## config.mk

```make
export PLATFORM = ihp-sg13g2
export DESIGN_NAME = dmem_arb
export DESIGN_NICKNAME = d
export VERILOG_FILES = /design/src/rtl/dmem_arb.sv
export SDC_FILE = /design/constraint.sdc
export NUM_CORES = 1
export LEC_CHECK = 0
export ABC_AREA = 1
export BUFFER_PORTS_ARGS = -buffer_cell sg13g2_buf_2
export CAP_MARGIN = 20
export CORE_MARGIN = 24
export CORE_UTILIZATION = 36
export CTS_CLUSTER_DIAMETER = 50
export DETAILED_ROUTE_END_ITERATION = 8
export PLACE_DENSITY = 0.92
export SLEW_MARGIN = 0
export SYNTH_ARGS = -nofsm -noshare
export SYNTH_HDL_FRONTEND = slang
export SYNTH_SLANG_ARGS = --single-unit
```

## constraint.sdc

```tcl
create_clock -name iw_clk -period 1.83 [get_ports iw_clk]
set_clock_uncertainty 0.1 [all_clocks]
set_input_delay 0.0915 -clock iw_clk [delete_from_list [all_inputs] [get_ports iw_clk]]
set_output_delay 0.0915 -clock iw_clk [all_outputs]
set_load 0.005 [all_outputs]
```

## src/rtl/dmem_arb.sv

```systemverilog
// Two-requester arbiter for a single data-memory port: round-robin grant with a
// bounded burst lock, and read-return valid tagged to the beat's owner.
module dmem_arb #(
    parameter int ADDR_W   = 24,
    parameter int DATA_W   = 24,
    parameter int MAX_HOLD = 4
) (
    input  logic                  iw_clk,
    input  logic                  iw_rst,
    input  logic [1:0]            iw_req,
    input  logic [1:0]            iw_lock,
    input  logic [1:0]            iw_we,
    input  logic [2*ADDR_W-1:0]   iw_addr,
    input  logic [2*DATA_W-1:0]   iw_wdata,
    output logic [1:0]            ow_gnt,
    output logic [1:0]            or_rvalid,
    output logic [DATA_W-1:0]     ow_rdata,
    output logic                  ow_mem_we,
    output logic [ADDR_W-1:0]     ow_mem_addr,
    output logic [DATA_W-1:0]     ow_mem_wdata,
    input  logic [DATA_W-1:0]     iw_mem_rdata
);

    localparam logic [3:0] HOLD_MAX = 4'(MAX_HOLD);

    logic       r_last_q, r_last_d;
    logic [3:0] r_hold_q, r_hold_d;
    logic [1:0] rvalid_q, rvalid_d;
    logic [1:0] gnt;
    logic       gnt_idx;
    logic       accept;

    always_comb begin
        gnt = 2'b00;
        if (!iw_rst) begin
            unique case (iw_req)
                2'b01:   gnt = 2'b01;
                2'b10:   gnt = 2'b10;
                2'b11: begin
                    // The lock only counts for the current owner, and only until the hold budget runs out.
                    if (iw_lock[r_last_q] && (r_hold_q < HOLD_MAX))
                        gnt = r_last_q ? 2'b10 : 2'b01;
                    else
                        gnt = r_last_q ? 2'b01 : 2'b10;
                end
                default: gnt = 2'b00;
            endcase
        end
    end

    assign gnt_idx = gnt[1];
    assign accept  = |gnt;

    always_comb begin
        ow_mem_we    = 1'b0;
        ow_mem_addr  = '0;
        ow_mem_wdata = '0;
        if (accept) begin
            ow_mem_we    = iw_we[gnt_idx];
            ow_mem_addr  = iw_addr[gnt_idx*ADDR_W +: ADDR_W];
            ow_mem_wdata = iw_wdata[gnt_idx*DATA_W +: DATA_W];
        end
    end

    always_comb begin
        r_last_d = r_last_q;
        r_hold_d = 4'd0;
        rvalid_d = 2'b00;
        if (accept) begin
            r_last_d = gnt_idx;
            if (gnt_idx == r_last_q)
                r_hold_d = (r_hold_q >= HOLD_MAX) ? HOLD_MAX : r_hold_q + 4'd1;
            else
                r_hold_d = 4'd1;
            if (!iw_we[gnt_idx])
                rvalid_d = gnt;
        end
    end

    // Reset leaves r_last pointing at requester 1 so requester 0 wins the first tie.
    always_ff @(posedge iw_clk or posedge iw_rst) begin
        if (iw_rst) begin
            r_last_q <= 1'b1;
            r_hold_q <= 4'd0;
            rvalid_q <= 2'b00;
        end else begin
            r_last_q <= r_last_d;
            r_hold_q <= r_hold_d;
            rvalid_q <= rvalid_d;
        end
    end

    assign ow_gnt    = gnt;
    assign or_rvalid = rvalid_q;
    assign ow_rdata  = iw_mem_rdata;

endmodule

```

## Word-level counts from Yosys, hierarchy flattened

Index checks and enable logic that the tools add are counted.

- Flip-flop bits (word level): 7
- Input port bits: 128
- Output and inout port bits: 77
- Logic and storage cells: 34

- Add/sub/neg operators: 1
- Multiply operators: 1
- $lt $le $gt $ge: 4
- Equal/unequal tests: 4
- Shift-type cells: 2
- Multiplexer cells: 17
- Reduce and logical (&&, ||, !) cells: 2

Operator list:

| kind | count |
|---|---|
| 48-bit by 7-bit indexed part select with 24-bit output | 2 |
| 24-bit 2-to-1 mux | 2 |
| 2-bit 2-to-1 mux | 6 |
| 4-bit 2-to-1 mux | 3 |
| 2-bit case mux with 3 select lines | 1 |
| 1-bit 2-to-1 mux | 5 |
| 4-bit by 1-bit adder with 4-bit output (second input constant) | 1 |
| 2-bit == test (second input constant) | 2 |
| 4-bit by 3-bit >= comparator with 1-bit output (second input constant) | 1 |
| 1-bit by 2-bit less-than comparator with 1-bit output (second input constant) | 2 |
| 4-bit by 3-bit less-than comparator with 1-bit output (second input constant) | 1 |
| 1-bit by 2-bit multiplier with 3-bit output (second input constant) | 1 |
| 2-bit by 1-bit == test with 1-bit output (second input constant) | 1 |
| 2-bit OR reduction | 1 |
| 1-bit == test | 1 |
| 1-bit logical AND | 1 |

## Logic depth before layout (Yosys ltp)

Gate-level depths: netlist of run 1.

- Word-level depth: 10
- Mapped depth: 11
- Depth with buffers taken out: 10

## Worst setup path after synthesis of run 1

No wires, ideal clock.

- Path kind: reg-to-output
- From: reg r_hold_q[2]
- To: out ow_mem_addr[0]
- Data arrival time: 0.775 ns
- Path slack: 0.863 ns
- Stages on the path, launching flop included: 10
- Buffers on the path: 2
- Cells stage by stage: dfrbpq_1 inv_2 nand3_1 nand2_1 nand2_1 nand2_2 buf_8 buf_8 nor2_2 nor3_2

- Cells in the longest elaborated chain, start to end: 8

Ends and longest elaborated chain:

| element | line | text |
|---|---|---|
| from (decl) | 27 | `logic [3:0] r_hold_q, r_hold_d;` |
| from (signal assigned) | 88 | `r_hold_q <= r_hold_d;` |
| 4-bit by 3-bit less-than comparator with 1-bit output (*) | 41 | `if (iw_lock[r_last_q] && (r_hold_q < HOLD_MAX))` |
| 1-bit logical AND (*) | 41 |  |
| 2-bit 2-to-1 mux (*) | 41 |  |
| 2-bit case mux with 3 select lines (*) | 36 | `unique case (iw_req)` |
| 2-bit 2-to-1 mux (*) | 35 | `if (!iw_rst) begin` |
| 1-bit by 2-bit multiplier with 3-bit output | 60 | `ow_mem_addr = iw_addr[gnt_idx*ADDR_W +: ADDR_W];` |
| 48-bit by 7-bit indexed part select with 24-bit output | 60 |  |
| 24-bit 2-to-1 mux (*) | 58 | `if (accept) begin` |
| to (decl) | 19 | `output logic [ADDR_W-1:0] ow_mem_addr,` |

Every way passes the cells marked *; elsewhere a longest branch is shown, timed or not.

## Worst setup path in the final report of run 1

- From: reg r_hold_q[2]
- To: out ow_mem_addr[14]

Same word-level chain as after synthesis.

==> summary.txt, run 1 <==
Die
  – Chip height: ~130 um
  – Core Footprint: about 5900 sq um
  – Initial Utilization: 0.373
  – Die footprint: roughly 16000 sq um
  – Well Taps: 0
  – # IOs: about 210
  – Die extent in x: about 130 um
  – Row Count: 20

STA
  – Setup TNS: 0 ps
  – Fin crit period: around 1600 ps
  – Hold Vio Cnt, Final: 0
  – Worst slew pin tran: 383 ps
  – Max-fanout violation count: 0
  – Final setup viols: 0
  – Final period util: 0.882
  – RSZ-0062 raised after global routing: no
  – Normalized max-slew margin: 0.847
  – Max-slew violations: 0
  – Fmax: 620 MHz
  – Final worst slack: between 200 and 250 ps

Drt
  – WL Metal4: between 200 and 250 um
  – Routed wire length: around 9600 um
  – Initial DRC count: 73
  – DR pass1 iterations: 4
  – Drt wl/cell: around 26 um
  – Max Used Layer: Metal4
  – Final ANT Viol Nets: 0
  – Metal3 WL: 3980 um
  – DRC Markers: 0
  – Vias per cell: 4.92
  – WL Metal2: about 5400 um
  – Vias: roughly 1800

Finish
  – Flip-flop and latch area: a little under 300 sq um
  – Post-layout net count: around 500
  – Multi-input gate area: roughly 1500 sq um
  – Fin util: 0.587
  – Share of cells above drive strength 1: 0.507
  – Fill count: 356
  – P&R area growth vs syn: 57.4%
  – ANT cells: 0

Worst setup path
  – Worst path max stage delay: ~230 ps
  – Worst r2r src: r_hold_q[2]
  – Setup CP Type: reg -> out
  – Crit end category: output pin
  – Reg2Reg Setup Slack: roughly 580 ps
  – Crit path launch: r_hold_q[2]
  – Crit path max fanout: 8
  – Crit start category: register
  – Critical Path Slowest Stage Cell: buf_1
  – Crit path cell chain: inv_2, nand3_1, nand2_1, nand2_1, nand2_2, buf_1, buf_1, nor2_1, nor3_1, buf_2
  – Arr. time, crit path: ~1400 ps
  – CP Data Required Time: approximately 1600 ps

Yosys
  – YS warnings: 1
  – Netlist cell types: 18
  – #FFs+latches synth: 6
  – Simple-Gate Fraction of Synth Area: 0.646
  – Avg Inst Size Synth: between 9 and 10 sq um
  – Post-synthesis compound-gate area fraction: 0.0164
  – Synth area leaders: nor2_1, nor3_1, dfrbpq_1
  – Area leader, netlist: nor2_1
  – Combinational family with the most area after synthesis: simple AND/OR/NAND/NOR gates
  – Syn_nets: 352
  – Post-synthesis sequential area ratio: 0.133
  – Synth Instances: approximately 220
  – Yosys top cell area share: 0.289
  – Mux cell area share after synthesis: 0
  – Post-synthesis xor/xnor area fraction: 0
  – Cell area after synthesis: 2210 sq um

Pwr
  – Max VDD drop: 1.18 mV
  – Total power: 0.000566 W
  – Leak pwr: ~170 nW
  – Pwr/cell area: 163 nW/um^2

Global routing
  – Total GRT Usage: 0.0773
  – Number of global-route vias before repair: around 1800
  – GRT overflow: 0
  – Initial antenna violation count: 0
  – Largest net degree at the start of global routing: 9
  – First-pass GRT wire length: around 13000 um

Clocking
  – Clock Sinks: 6
  – CTS tree: done
  – Max Buffers Root-to-Sink: 2
  – Root buf cell: buf_4
  – Clk pin slew, worst setup/hold paths: roughly 30 ps
  – Resized Gates After CTS: 0
  – H-tree Lvls: 1
  – Worst skew pair latency: around 160 ps
  – Num CTS Buffers: 3
  – Post-CTS setup buffers: 0

Min path
  – HP Start: iw_req[0]
  – Worst min-delay path class: in -> reg

Placed design
  – GP Congestion: just over 0.6
  – Pre-CTS WS: between 400 and 500 ps
  – HPWL after detailed placement: 8750 um
  – PortBufs: approximately 160

Status
  – Outcome: complete, no violations

Job
  – Max_cap viols: 0
final timing paths:
path | endpoint | cells after the start
worst max register to register | r_hold_q[2] | 10
min in group asynchronous | r_last_q | 2
worst max-delay path | ow_mem_addr[14] | 10
worst min-delay path | or_rvalid[0] | 3
max in group asynchronous | r_hold_q[0] | 2
worst min register to register | r_last_q | 2
critical path: cells and delay by family, from the launching register on:
kind / cells / cell delay (ps)
simple gates: 6 / 530
flops: 1 / 170
buf+inv: 4 / 560
per-stage QoR:
stage                     cells  area, sq um  hold WS (ps)
final                       369         3470          44.4
after CTS                   369         3470          42.6
after detailed placement    365         3410          83.0
after global placement      365         3410          83.0
after floorplan             224         2210          54.2
after global routing        369         3470          59.8
cells by family (layout without fill, tap and decap cells):
group | count (synthesis) | in the layout
AND/OR/NAND/NOR | 166 | 166
flip-flops | 6 | 6
AO/OA/AOI/OAI | 4 | 4
buffers and inverters | 48 | 193
timing repair:
item	in CTS	in global routing
setup endpoints to repair	0	0
endpoints found under the hold margin	1	0
hold buffers	1	0
layout by cell type, fill, tap and decap left out:
master and instances:
a21oi_1 2, buf_1 22, buf_2 158, buf_4 4, dfrbpq_1 6, dlygate4sd3_1 1, inv_1 6, inv_2 1
inv_4 1, nand2_1 9, nand2_2 1, nand3_1 4, nor2_1 88, nor2_2 12, nor2b_1 3, nor3_1 39
nor3_2 10, o21ai_1 2
power breakdown:
group	total, W	internal, W	switching [W]
Clock	0.0000888	0.0000596	0.0000291
Sequential	0.000191	0.000189	0.00000244
Combinational	0.000285	0.000147	0.000138
layer usage:
| layer | GRT usage | vias up |
|---|---|---|
| Metal5 | 0 | - |
| Metal4 | 0.000295 | 0 |
| Metal3 | 0.111 | 56 |
| Metal2 | 0.211 | 782 |
| Metal1 | - | 978 |
Yosys cell counts:
library cell and n:
buf_4 1, inv_1 6, inv_4 1, dfrbpq_1 6, nor2_1 88, buf_8 6, nand3_1 4, nand2_2 1
buf_2 3, nor3_1 39, inv_2 1, nor2b_1 3, a21oi_1 2, nor2_2 12, buf_1 30, nand2_1 9
nor3_2 10, o21ai_1 2
layout make-up:
class / count / share of cell area
multi-input combinational: 170 / 0.421
sequential: 6 / 0.0846
inverter: 8 / 0.0146
timing repair buffer: 182 / 0.467
clock buffer: 3 / 0.0125
sequential cells by signal (all words and copies together), names as in the netlist:
| name | cells |
|---|---|
| r_hold_q | 3 |
| or_rvalid | 2 |
| r_last_q | 1 |
(Power assumes the default switching activity.)
==> inputs of run 2 (changes only) <==
PLACE_DENSITY = default   (was 0.92)
PLACE_DENSITY_LB_ADDON = 0.25   (was default)
==> run 2 against run 1 <==
  * Clock-buffer cell count stayed put
  * Setup slack got worse by 5.4 ps
  * Cell count down 0.27%
  * Critical endpoint is now ow_mem_wdata[18]
  * Clock power is 1% higher
  * Global-route usage grew 0.051 points
==> summary.txt, run 2 (synthesis gave the netlist of run 1 again) <==
Die
  – # IOs: around 210
  – Well Taps: 0
  – Die extent in x: about 130 um
  – Chip height: roughly 130 um
  – Core Footprint: 5910 sq um
  – Initial Utilization: 0.373
  – Die footprint: around 16000 sq um
  – Row Count: 20

Drt
  – Initial DRC count: about 80
  – DR pass1 iterations: 4
  – Vias: around 1800
  – Routed wire length: roughly 9500 um
  – Vias per cell: approximately 4.8
  – DRC Markers: 0
  – Drt wl/cell: 25.8 um
  – Final ANT Viol Nets: 0

Finish
  – P&R area growth vs syn: 57.0%
  – Commonest non-fill, non-tap cell in the layout: buf_2
  – Share of cells above drive strength 1: 0.508
  – Fin area: between 3000 and 4000 sq um
  – Post-layout net count: 498
  – Largest reg by FF count: r_hold_q
  – Most frequent cells in the layout: buf_2, nor2_1, nor3_1
  – Max reg flops: 3
  – Fill count: just under 400
  – ANT cells: 0

Placed design
  – Pre-CTS WS: 386 ps
  – Placed cell area: between 3000 and 4000 sq um
  – GP Congestion: between 0.6 and 0.7
  – HPWL after detailed placement: 8580 um
  – PortBufs: ~160

STA
  – Final period util: 0.885
  – Fin crit period: 1620 ps
  – RSZ-0062 raised after global routing: no
  – Final setup viols: 0
  – Fmax: approximately 620 MHz
  – Worst slew pin tran: between 400 and 500 ps
  – Hold Vio Cnt, Final: 0
  – Setup TNS: 0 ps
  – Max-slew violations: 0
  – Max-fanout violation count: 0
  – Normalized max-slew margin: 0.837
  – Final worst slack: between 200 and 250 ps

Worst setup path
  – Crit path cell chain: inv_2, nand3_1, nand2_1, nand2_1, nand2_2, buf_2, buf_2, buf_1, nor2_2, nor3_2, buf_2
  – CP Data Required Time: between 1500 and 2000 ps
  – Arr. time, crit path: between 1000 and 1500 ps
  – Critical Path Slowest Stage Cell: dfrbpq_1
  – Crit start category: register
  – Setup CP Type: reg -> out
  – Crit path max fanout: 8
  – Crit-path most repeated cell: buf_2
  – Worst path max stage delay: around 170 ps
  – Crit end category: output pin

Pwr
  – Leak pwr: approximately 170 nW
  – Pwr/cell area: about 160 nW/um^2
  – Max VDD drop: about 1.2 mV

Clocking
  – Num CTS Buffers: 3
  – Resized Gates After CTS: 0
  – Worst skew pair latency: 160 ps
  – Max Buffers Root-to-Sink: 2
  – Root buf cell: buf_4
  – Clk pin slew, worst setup/hold paths: 30 ps
  – CTS tree: done
  – H-tree Lvls: 1
  – Clock Sinks: 6

Global routing
  – Number of global-route vias before repair: between 1500 and 2000
  – First-pass GRT wire length: about 13000 um
  – Initial antenna violation count: 0
  – Largest net degree at the start of global routing: 9
  – Total GRT Usage: 0.0778
  – GRT overflow: 0

Min path
  – Worst min-delay path class: in -> reg

Status
  – Outcome: complete, no violations

Job
  – Max_cap viols: 0
-- run 2: final timing paths --
path	from	to	slack, ps	depth (start not counted)
max	r_hold_q[2]	ow_mem_wdata[18]	210	11
min	iw_we[0]	or_rvalid[0]	40	4
max reg2reg	r_hold_q[2]	or_rvalid[0]	680	11
min reg2reg	r_last_q	r_last_q	220	2
max in group asynchronous	iw_rst	r_hold_q[1]	1410	2
min in group asynchronous	iw_rst	r_last_q	200	2
-- run 2: metrics by stage --
step	hold slack [ps]	utilization	total power (W)	cells
4_1_cts	35.9	0.586	0.000567	368
3_5_place_dp	83.0	0.576	0.000474	364
3_3_place_gp	83.0	0.576	0.000469	364
5_1_grt	48.6	0.586	0.000604	368
2_1_floorplan	54.2	-	0.000342	224
6_report	42.7	0.586	0.000563	368
-- run 2: layout make-up --
| type | instances | area [sq um] | area share |
|---|---|---|---|
| Timing Repair Buffer | 181 | 1620 | 0.466 |
| Multi-Input combinational cell | 170 | 1460 | 0.422 |
| Sequential cell | 6 | 294 | 0.0848 |
| Inverter | 8 | 50.8 | 0.0147 |
| Clock buffer | 3 | 43.5 | 0.0126 |
-- run 2: layer usage --
metal,up-vias,routed length [um],global-route usage
Metal1,979,-,-
Metal2,756,5210,0.195
Metal3,33,4060,0.124
Metal4,0,225,0.000590
Metal5,-,0,0
-- run 2: power breakdown --
part | switching, W | total (W) | internal (W)
clock | 0.0000303 | 0.0000900 | 0.0000596
combinational | 0.000135 | 0.000282 | 0.000147
sequential | 0.00000252 | 0.000191 | 0.000189
-- run 2: critical path, delay by kind of cell (launching register included) --
| family | cells | cell delay (ps) |
|---|---|---|
| buffers and inverters | 5 | 610 |
| flip-flops | 1 | 170 |
| AND/OR/NAND/NOR | 6 | 480 |
-- run 2: what timing repair did --
action,in CTS,in global routing
hold buffers,1,0
endpoints found under the hold margin,1,0
setup buffers,0,0
==> inputs of run 3 (changes only) <==
ABC_AREA = default   (was 1)
CORE_ASPECT_RATIO = 0.6   (was default)
CORE_UTILIZATION = 38   (was 36)
==> run 3 against run 2 <==
  * Global-route usage fell by 0.095 points
  * Sequential power barely moved
  * Final area rose by 3.3%
  * Wire length rose by 5.5%
  * Critical path type unchanged
==> summary.txt, run 3 <==
Finish
  – Commonest non-fill, non-tap cell in the layout: buf_2
  – Post-layout net count: about 500
  – Share of cells above drive strength 1: 0.437
  – Multi-input gate area: roughly 1600 sq um
  – ANT cells: 0
  – Most frequent cells in the layout: buf_2, nand2_1, nand3_1, o21ai_1, buf_1
  – P&R area growth vs syn: 45.0%
  – Max reg flops: 3
  – Largest reg by FF count: r_hold_q
  – Flip-flop and latch area: about 290 sq um
  – Fill count: 353

Drt
  – Initial DRC count: 95
  – WL Metal4: roughly 170 um
  – Drt wl/cell: between 20 and 30 um
  – DR pass1 iterations: 4
  – Metal3 WL: 5790 um
  – Vias per cell: slightly above 5
  – Vias: 1940
  – Routed wire length: roughly 10000 um
  – Final ANT Viol Nets: 0
  – DRC Markers: 0
  – WL Metal2: 4060 um

Clocking
  – Num CTS Buffers: 3
  – Clock Sinks: 6
  – Root buf cell: buf_4
  – Worst skew pair latency: approximately 160 ps
  – Max Buffers Root-to-Sink: 2
  – H-tree Lvls: 1
  – Resized Gates After CTS: 0
  – CTS tree: done
  – Clk pin slew, worst setup/hold paths: approximately 30 ps

Die
  – Well Taps: 0
  – Die extent in x: 152 um
  – Row Count: 15
  – Chip height: around 110 um
  – Core Footprint: between 5000 and 6000 sq um
  – Initial Utilization: 0.420
  – Die footprint: between 15000 and 20000 sq um
  – # IOs: 205

Worst setup path
  – Worst path max stage delay: 240 ps
  – Crit path max fanout: 8
  – Crit end category: output pin
  – Critical Path Slowest Stage Cell: dfrbpq_1
  – Setup CP Type: reg -> out
  – Worst path top cell family by delay: simple AND/OR/NAND/NOR gates
  – Worst R2R Path Depth: 5
  – Worst flop-to-flop path endpoint: or_rvalid[1]
  – Crit-path most repeated cell: buf_1
  – Arr. time, crit path: 1450 ps
  – Crit path cell chain: nand2b_1, nand3_1, and2_2, buf_1, buf_1, o21ai_1, buf_2
  – CP Data Required Time: ~1600 ps
  – Reg2Reg Setup Slack: about 700 ps
  – Worst r2r src: r_hold_q[2]
  – WP buf/inv: 3
  – Crit start category: register

Pwr
  – Pwr/cell area: roughly 160 nW/um^2
  – Psw: between 0.00015 and 0.0002 W
  – Max VDD drop: approximately 1.8 mV
  – Clock power share: 0.158
  – Logic pwr share: 0.517
  – Register share of total power: 0.325
  – Leak pwr: about 170 nW
  – Total power: about 0.0006 W
  – P_int: 0.000402 W
  – Sw Share: 0.315

STA
  – Setup TNS: 0 ps
  – Normalized max-slew margin: 0.919
  – Max-fanout violation count: 0
  – RSZ-0062 raised after global routing: no
  – Final setup viols: 0
  – Hold Vio Cnt, Final: 0
  – Max-slew violations: 0
  – Worst slew pin tran: approximately 200 ps
  – Final period util: 0.899
  – Fin crit period: around 1600 ps
  – Final worst slack: ~180 ps
  – Fmax: 608 MHz

Global routing
  – Number of global-route vias before repair: roughly 2100
  – Largest net degree at the start of global routing: 9
  – Initial antenna violation count: 0
  – First-pass GRT wire length: approximately 15000 um
  – GRT overflow: 0
  – Total GRT Usage: 0.0769

Yosys
  – Synth Instances: ~230
  – Synth Flop Type: dfrbpq_1
  – Yosys top cell area share: 0.184
  – Post-synthesis sequential area ratio: 0.119
  – YS warnings: 1
  – #FFs+latches synth: 6
  – Cell area after synthesis: 2470 sq um
  – Synth area leaders: nand3_1, o21ai_1, nand2_1
  – Most numerous cell in the Yosys netlist: nand2_1
  – Top cells by count, synth: nand2_1, nand3_1, o21ai_1, buf_1
  – Area leader, netlist: nand3_1
  – Syn_nets: 360
  – Avg Inst Size Synth: about 11 sq um
  – Netlist cell types: 26

Status
  – Outcome: complete, no violations

Placed design
  – Pre-CTS WS: ~360 ps
  – PortBufs: around 160
  – GP Congestion: between 0.6 and 0.7
  – HPWL after detailed placement: slightly below 9000 um

Min path
  – Hold EP: r_last_q
  – Worst min-delay path class: in -> reg
  – HP Start: iw_req[0]
  – WHS Path Cells: 3

Job
  – Max_cap viols: 0
-- run 3: changes by cell type after synthesis, moves of 6 or more --
cell	change
nor2_1	-86
o21ai_1	+48
nand3_1	+46
nand2_1	+42
nor3_1	-38
nor2_2	-11
nor3_2	-10
buf_16	+6
-- run 3: worst max-delay path by stage --
stage | startpoint | end | slack, ps | cells past startpoint
global placement | r_hold_q[2] | ow_mem_wdata[5] | 460 | 7
floorplan | r_hold_q[2] | ow_mem_addr[0] | 800 | 7
detailed placement | r_hold_q[2] | ow_mem_wdata[12] | 360 | 7
CTS | r_hold_q[2] | ow_mem_wdata[12] | 170 | 7
global route | r_hold_q[2] | ow_mem_wdata[12] | 60 | 7
finish | r_hold_q[2] | ow_mem_wdata[12] | 180 | 7
-- run 3: tightest hold or removal path, stage by stage --
cell,delay (ps)
buf_2,90
nand2_1,60
a21oi_1,60
-- run 3: cell type report --
type                       instances  area share
clock buffer                       3      0.0122
inverter                           2     0.00354
multi-input combinational        178       0.433
sequential                         6      0.0820
timing repair buffer             189       0.469
-- run 3: per-layer routing --
metal	global-route usage	up-vias	part of all wire
Metal1	-	1064	-
Metal2	0.144	848	0.40
Metal3	0.160	28	0.58
Metal4	0.000541	0	0.017
Metal5	0	-	0
-- run 3: logic make-up (layout without fill, tap and decap cells) --
| kind of cell | count (synthesis) | count (layout) | synth area share |
|---|---|---|---|
| flops | 6 | 6 | 0.119 |
| xor+xnor | 1 | 1 | 0.00587 |
| mux | 1 | 1 | 0.00734 |
| simple gates | 118 | 118 | 0.398 |
| buf+inv | 48 | 194 | 0.253 |
| compound gates | 58 | 58 | 0.217 |
-- run 3: power by group through the flow --
stage / clock [W] / sequential, W / combinational, W
2_1_floorplan: 0 / 0.000191 / 0.000174
4_1_cts: 0.0000938 / 0.000191 / 0.000303
3_3_place_gp: 0 / 0.000193 / 0.000295
6_report: 0.0000929 / 0.000191 / 0.000304
3_5_place_dp: 0 / 0.000192 / 0.000299
5_1_grt: 0.000102 / 0.000192 / 0.000334
-- run 3: timing repair --
item / in CTS / in global routing
hold buffers: 2 / 0
endpoints found under the hold margin: 2 / 0
setup buffers: 0 / 0
-- run 3: stage by stage --
step                hold WS [ps]  std cells  cell area (sq um)  utilization
floorplan                   44.3        232               2470            -
global placement            83.0        373               3510        0.597
detailed placement          83.0        373               3510        0.597
CTS                         57.5        378               3580        0.610
global route                77.8        378               3580        0.610
finish                      66.4        378               3580        0.610
